<file path="config.mk">
export PLATFORM = ihp-sg13g2
export DESIGN_NAME = universal_shift_register
export DESIGN_NICKNAME = d
export VERILOG_FILES = /design/src/rtl/universal_shift_register.sv
export SDC_FILE = /design/constraint.sdc
export NUM_CORES = 1
export LEC_CHECK = 0
export BUFFER_PORTS_ARGS = -buffer_cell sg13g2_buf_2
export CAP_MARGIN = 20
export CORE_MARGIN = 35
export CORE_UTILIZATION = 40
export DETAILED_ROUTE_END_ITERATION = 16
export SLEW_MARGIN = 0
export SYNTH_ARGS = -nofsm -noshare
export SYNTH_HDL_FRONTEND = slang
export SYNTH_SLANG_ARGS = --single-unit
</file>
<file path="constraint.sdc">
create_clock -name clk -period 1.1 [get_ports clk]
set_input_delay 0.11 -clock clk [delete_from_list [all_inputs] [get_ports clk]]
set_output_delay 0.11 -clock clk [all_outputs]
set_load 0.01 [all_outputs]
</file>
<file path="src/rtl/universal_shift_register.sv">
// WIDTH-bit universal shift register: shift/rotate/load/clear per enabled edge,
// plus an auto-burst engine that repeats one shift/rotate COUNT times.
module universal_shift_register #(
  parameter int unsigned WIDTH = 8,
  parameter int unsigned CNT_W = 4
) (
  input  logic             clk,
  input  logic             RST,
  input  logic             EN,
  input  logic [2:0]       MODE,
  input  logic [WIDTH-1:0] D,
  input  logic             SIN_MSB,
  input  logic             SIN_LSB,
  input  logic             START,
  input  logic [CNT_W-1:0] COUNT,
  output logic [WIDTH-1:0] Q,
  output logic             SOUT_LSB,
  output logic             SOUT_MSB,
  output logic             BUSY,
  output logic             DONE
);

  typedef enum logic {
    IDLE,
    BURST
  } state_t;

  typedef enum logic [2:0] {
    OP_HOLD = 3'b000,
    OP_SHR  = 3'b001,
    OP_SHL  = 3'b010,
    OP_ROR  = 3'b011,
    OP_ROL  = 3'b100,
    OP_LOAD = 3'b101,
    OP_CLR  = 3'b110,
    OP_RSVD = 3'b111
  } op_t;

  state_t           state_q, state_d;
  op_t              op_q, op_d;
  op_t              op_sel;
  logic [WIDTH-1:0] q_q, q_d;
  logic [WIDTH-1:0] op_result;
  logic [CNT_W-1:0] cnt_q, cnt_d;
  logic             done_q, done_d;
  logic             burst_mode;

  assign burst_mode = (MODE >= 3'd1) && (MODE <= 3'd4);

  // While bursting, the latched operation replaces the live MODE input.
  assign op_sel = (state_q == BURST) ? op_q : op_t'(MODE);

  always_comb begin
    op_result = q_q;
    case (op_sel)
      OP_SHR:  op_result = {SIN_MSB, q_q[WIDTH-1:1]};
      OP_SHL:  op_result = {q_q[WIDTH-2:0], SIN_LSB};
      OP_ROR:  op_result = {q_q[0], q_q[WIDTH-1:1]};
      OP_ROL:  op_result = {q_q[WIDTH-2:0], q_q[WIDTH-1]};
      OP_LOAD: op_result = D;
      OP_CLR:  op_result = '0;
      default: op_result = q_q;
    endcase
  end

  always_comb begin
    state_d = state_q;
    q_d     = q_q;
    cnt_d   = cnt_q;
    op_d    = op_q;
    done_d  = 1'b0;
    if (EN) begin
      case (state_q)
        IDLE: begin
          if (START && burst_mode) begin
            if (COUNT == '0) begin
              done_d = 1'b1;
            end else begin
              q_d   = op_result;
              op_d  = op_t'(MODE);
              cnt_d = COUNT - CNT_W'(1);
              if (COUNT == CNT_W'(1)) done_d = 1'b1;
              else                    state_d = BURST;
            end
          end else begin
            q_d = op_result;
          end
        end
        BURST: begin
          q_d   = op_result;
          cnt_d = cnt_q - CNT_W'(1);
          if (cnt_q == CNT_W'(1)) begin
            done_d  = 1'b1;
            state_d = IDLE;
          end
        end
        default: state_d = IDLE;
      endcase
    end
  end

  always_ff @(posedge clk) begin
    if (RST) begin
      state_q <= IDLE;
      q_q     <= '0;
      cnt_q   <= '0;
      op_q    <= OP_HOLD;
      done_q  <= 1'b0;
    end else begin
      state_q <= state_d;
      q_q     <= q_d;
      cnt_q   <= cnt_d;
      op_q    <= op_d;
      done_q  <= done_d;
    end
  end

  assign Q        = q_q;
  assign SOUT_LSB = q_q[0];
  assign SOUT_MSB = q_q[WIDTH-1];
  assign BUSY     = (state_q == BURST);
  assign DONE     = done_q;

endmodule

</file>
==> flow_summary.yaml <==
timing:
  finalMaxSlewViolations: 0
  fin_ws_ps: -58.41
  fin_crit_sh_pct: 105.3
  finalHoldViolations: 0
  worstMarginPinSlew_ps: 241.6
  drv_fanout: 0
  rsz0062_at_grt: "yes"
  fin_skew_ps: 4.705
  finalSetupViolations: 8
  max_slew_margin_pct: 90.36
  finalSetupTns_ps: -338.4
  fin_crit_ps: 1158
  fmax_ghz: 0.8633
floorplan:
  placementRows: 19
  tap_cells: 0
  fp.coreArea_um2: 5481
  initial_utilization_pct: 42.60
  die_w_um: 146.4
  num_io_pins: 33
  die_height_um: 146.4
  die-area_um2: 21430
clocking:
  ctsHtreeMaxLevel: 2
  clockRootBuffer: "buf_4"
  clkTransAtPathRegs_ps: 40
  cts_buffers: 5
  cts.hold.buffers_added: 0
  cts_tree: "done"
  cts_buffer_depth: 2
  clk_latency_ps: 190
  cts_sinks: 17
final_layout:
  fin_nets: 258
  drive_gt1_share_pct: 26.89
  diodes: 0
  area_growth_pct: 31.55
  fin_util_pct: 56.04
critical_path:
  path_buf_inv: 0
  startpoint: "BUSY$_SDFFE_PP0P_"
  critical_path.top_delay_family: "multiplexers"
  cp_slowest_cell: "dfrbpq_2"
  rrSetupSlack_ps: -60
  critPathCapture: "Q[0]$_SDFFE_PP0P_"
  rr_worst_depth: 5
  arrival_ps: 1220
  timing.rr.end: "Q[0]$_SDFFE_PP0P_"
  crit_cells: 5
  worstSetupEndpointType: "flip-flop"
  crit_required_ps: 1160
  critPathLaunchType: "flip-flop"
  worstSetupPathType: "reg -> reg"
  cp_max_fo: 7
  crit_chain: "mux2_2 -> mux4_1 -> a22oi_1 -> and4_1 -> nor3_2"
  cp_slowest_stage_delay_ps: 230
  r2r_start: "BUSY$_SDFFE_PP0P_"
logic_synthesis:
  ys_ff_latch: 17
  yosys_warnings: 1
  netlist.area_leader.share_pct: 35.67
  syn_area_per_cell_um2: 14.97
  ys_top_cells_by_area: "dfrbpq_1, and4_1, a22oi_1"
  synth.distinct_cells: 32
  ys_top_cells_by_count: "dfrbpq_1, a21oi_1, a22oi_1, inv_1, o21ai_1"
  syn_area_um2: 2335
  seq_area_frac_synth_pct: 35.67
  synth_cells: 156
  synth_top_area_cell: "dfrbpq_1"
  yosysMostFrequentCell: "dfrbpq_1"
  synth_ff_type: "dfrbpq_1"
route:
  wirelength_um: 5798
  vias: 1386
  drc: 0
  wl_per_cell_um: 24.36
  drt_iter0_markers: 98
  first_pass_iters: 4
  antenna_left: 0
  post_drt_via_cell_ratio: 5.824
outcome:
  violations: "setup timing"
  outcome: "finished, violations left"
run:
  maxCapViolCount: 0
placement:
  numPortBuffers: 32
  place_ws_ps: -53.06
  place_hpwl_um: 4754
  routabilityCongestion: 0.5279
grt:
  grt_use_metal3_pct: 5.607
  use_metal2_pct: 9.498
  grt-busiest-layer: "Metal2"
  grtUsagemetal4_pct: 0.02042
  grt_usage_pct: 3.681
  grt_max_degree: 9
  grt.overflow.total: 0
  grt_pass1_wl_um: 9079
  grt_pass1_vias: 1429
  antenna_found_initial: 0
power:
  combPwrFrac_pct: 21.5
  ir_worst_vdd_mv: 4.384
  p_int_mw: 1.239
  power_leakage_nw: 161.6
  pwr-share-clk_pct: 20.7
  seqPwrFrac_pct: 57.7
  switching_share_pct: 22.56
  power.switching_mw: 0.3611
  powerDensity_nw_per_um2: 521.1
hold_path:
  min_path_type: "in -> reg"
## power groups by stage
| stage | combinational [mW] | clock [mW] | sequential (mW) |
|---|---|---|---|
| after floorplan | 0.210 | 0 | 0.931 |
| after global placement | 0.313 | 0 | 0.932 |
| after detailed placement | 0.320 | 0 | 0.934 |
| after CTS | 0.328 | 0.345 | 0.924 |
| after global routing | 0.377 | 0.373 | 0.928 |
| final | 0.345 | 0.332 | 0.924 |
## layout make-up
cell class,instances,area (um^2)
fill,330,2410
multi-input combinational,118,1372
sequential,17,834.6
timing repair buffer,68,598.8
tie,17,123.4
clock buffer,5,72.58
inverter,10,54.43
clock inverter,3,16.33
## cell families after synthesis
family | synth area share, %
multiplexers | 6.450
XOR/XNOR | 1.865
AO/OA/AOI/OAI | 16.38
other | 0.3109
AND/OR/NAND/NOR | 31.32
buffers and inverters | 8.005
flip-flops | 35.67
## per-stage QoR
| step | cells | cell area [um^2] | power (mW) | hold slack, ps |
|---|---|---|---|---|
| 2_1_floorplan | 172 | 2504 | 1.140 | 168.7 |
| 5_1_grt | 238 | 3072 | 1.678 | 95.03 |
| 3_5_place_dp | 227 | 2890 | 1.255 | 294.6 |
| 4_1_cts | 236 | 3010 | 1.598 | 94.24 |
| 3_3_place_gp | 227 | 2890 | 1.245 | 296.5 |
| 6_report | 238 | 3072 | 1.601 | 100.7 |
## worst register-to-register path, stage delays in order (launching register included)
cell and delay, ps:
dfrbpq_2 230, mux2_2 230, mux4_1 210, a22oi_1 140, and4_1 190, nor3_2 40
## layer usage
layer   wire length, um  up-vias
Metal1                -      739
Metal2             3358      615
Metal3             2309       32
Metal4              130        0
Metal5                0        -
## state kept, by name, summed over array words and instances, names as in the netlist
signal and cells:
BUSY 1, Q 8, DONE 1, op_q 3, cnt_q 4
## how the worst min path moves through the flow
stage / startpoint / end / slack [ps] / cells after the start
floorplan: RST / Q[5]$_SDFFE_PP0P_ / 170 / 1
global placement: RST / cnt_q[1]$_SDFFE_PP0P_ / 300 / 2
detailed placement: RST / cnt_q[1]$_SDFFE_PP0P_ / 290 / 2
CTS: RST / op_q[2]$_SDFFE_PP0P_ / 90 / 2
global route: RST / op_q[2]$_SDFFE_PP0P_ / 100 / 2
finish: RST / op_q[2]$_SDFFE_PP0P_ / 100 / 2
## repair_timing
action | 4_1_cts | 5_1_grt
endpoints found under the setup margin | 9 | 13
pin swaps | 5 | 16
setup buffers | 1 | 2
resized for setup | 6 | 7
## cell usage in the layout, fill, tap and decap left out, types with 2 or more instances in the layout
cell,netlist,final
and4_1,9,8
mux2_2,2,2
nor3_1,9,4
or2_1,5,5
and3_1,3,2
buf_8,3,2
nand3_1,8,8
nand4_1,5,5
and2_1,6,6
nor3_2,3,8
nor2_1,4,4
mux2_1,4,4
dfrbpq_1,17,16
a221oi_1,2,2
buf_2,2,40
a22oi_1,11,11
nand2b_1,4,4
xnor2_1,2,2
or3_1,4,4
a21o_1,2,2
a21oi_2,0,2
buf_4,1,5
tiehi,1,17
buf_1,4,26
a21oi_1,13,11
o21ai_1,10,10
inv_1,10,13
nand2_1,6,5
Power figures use the tool's default switching activity.
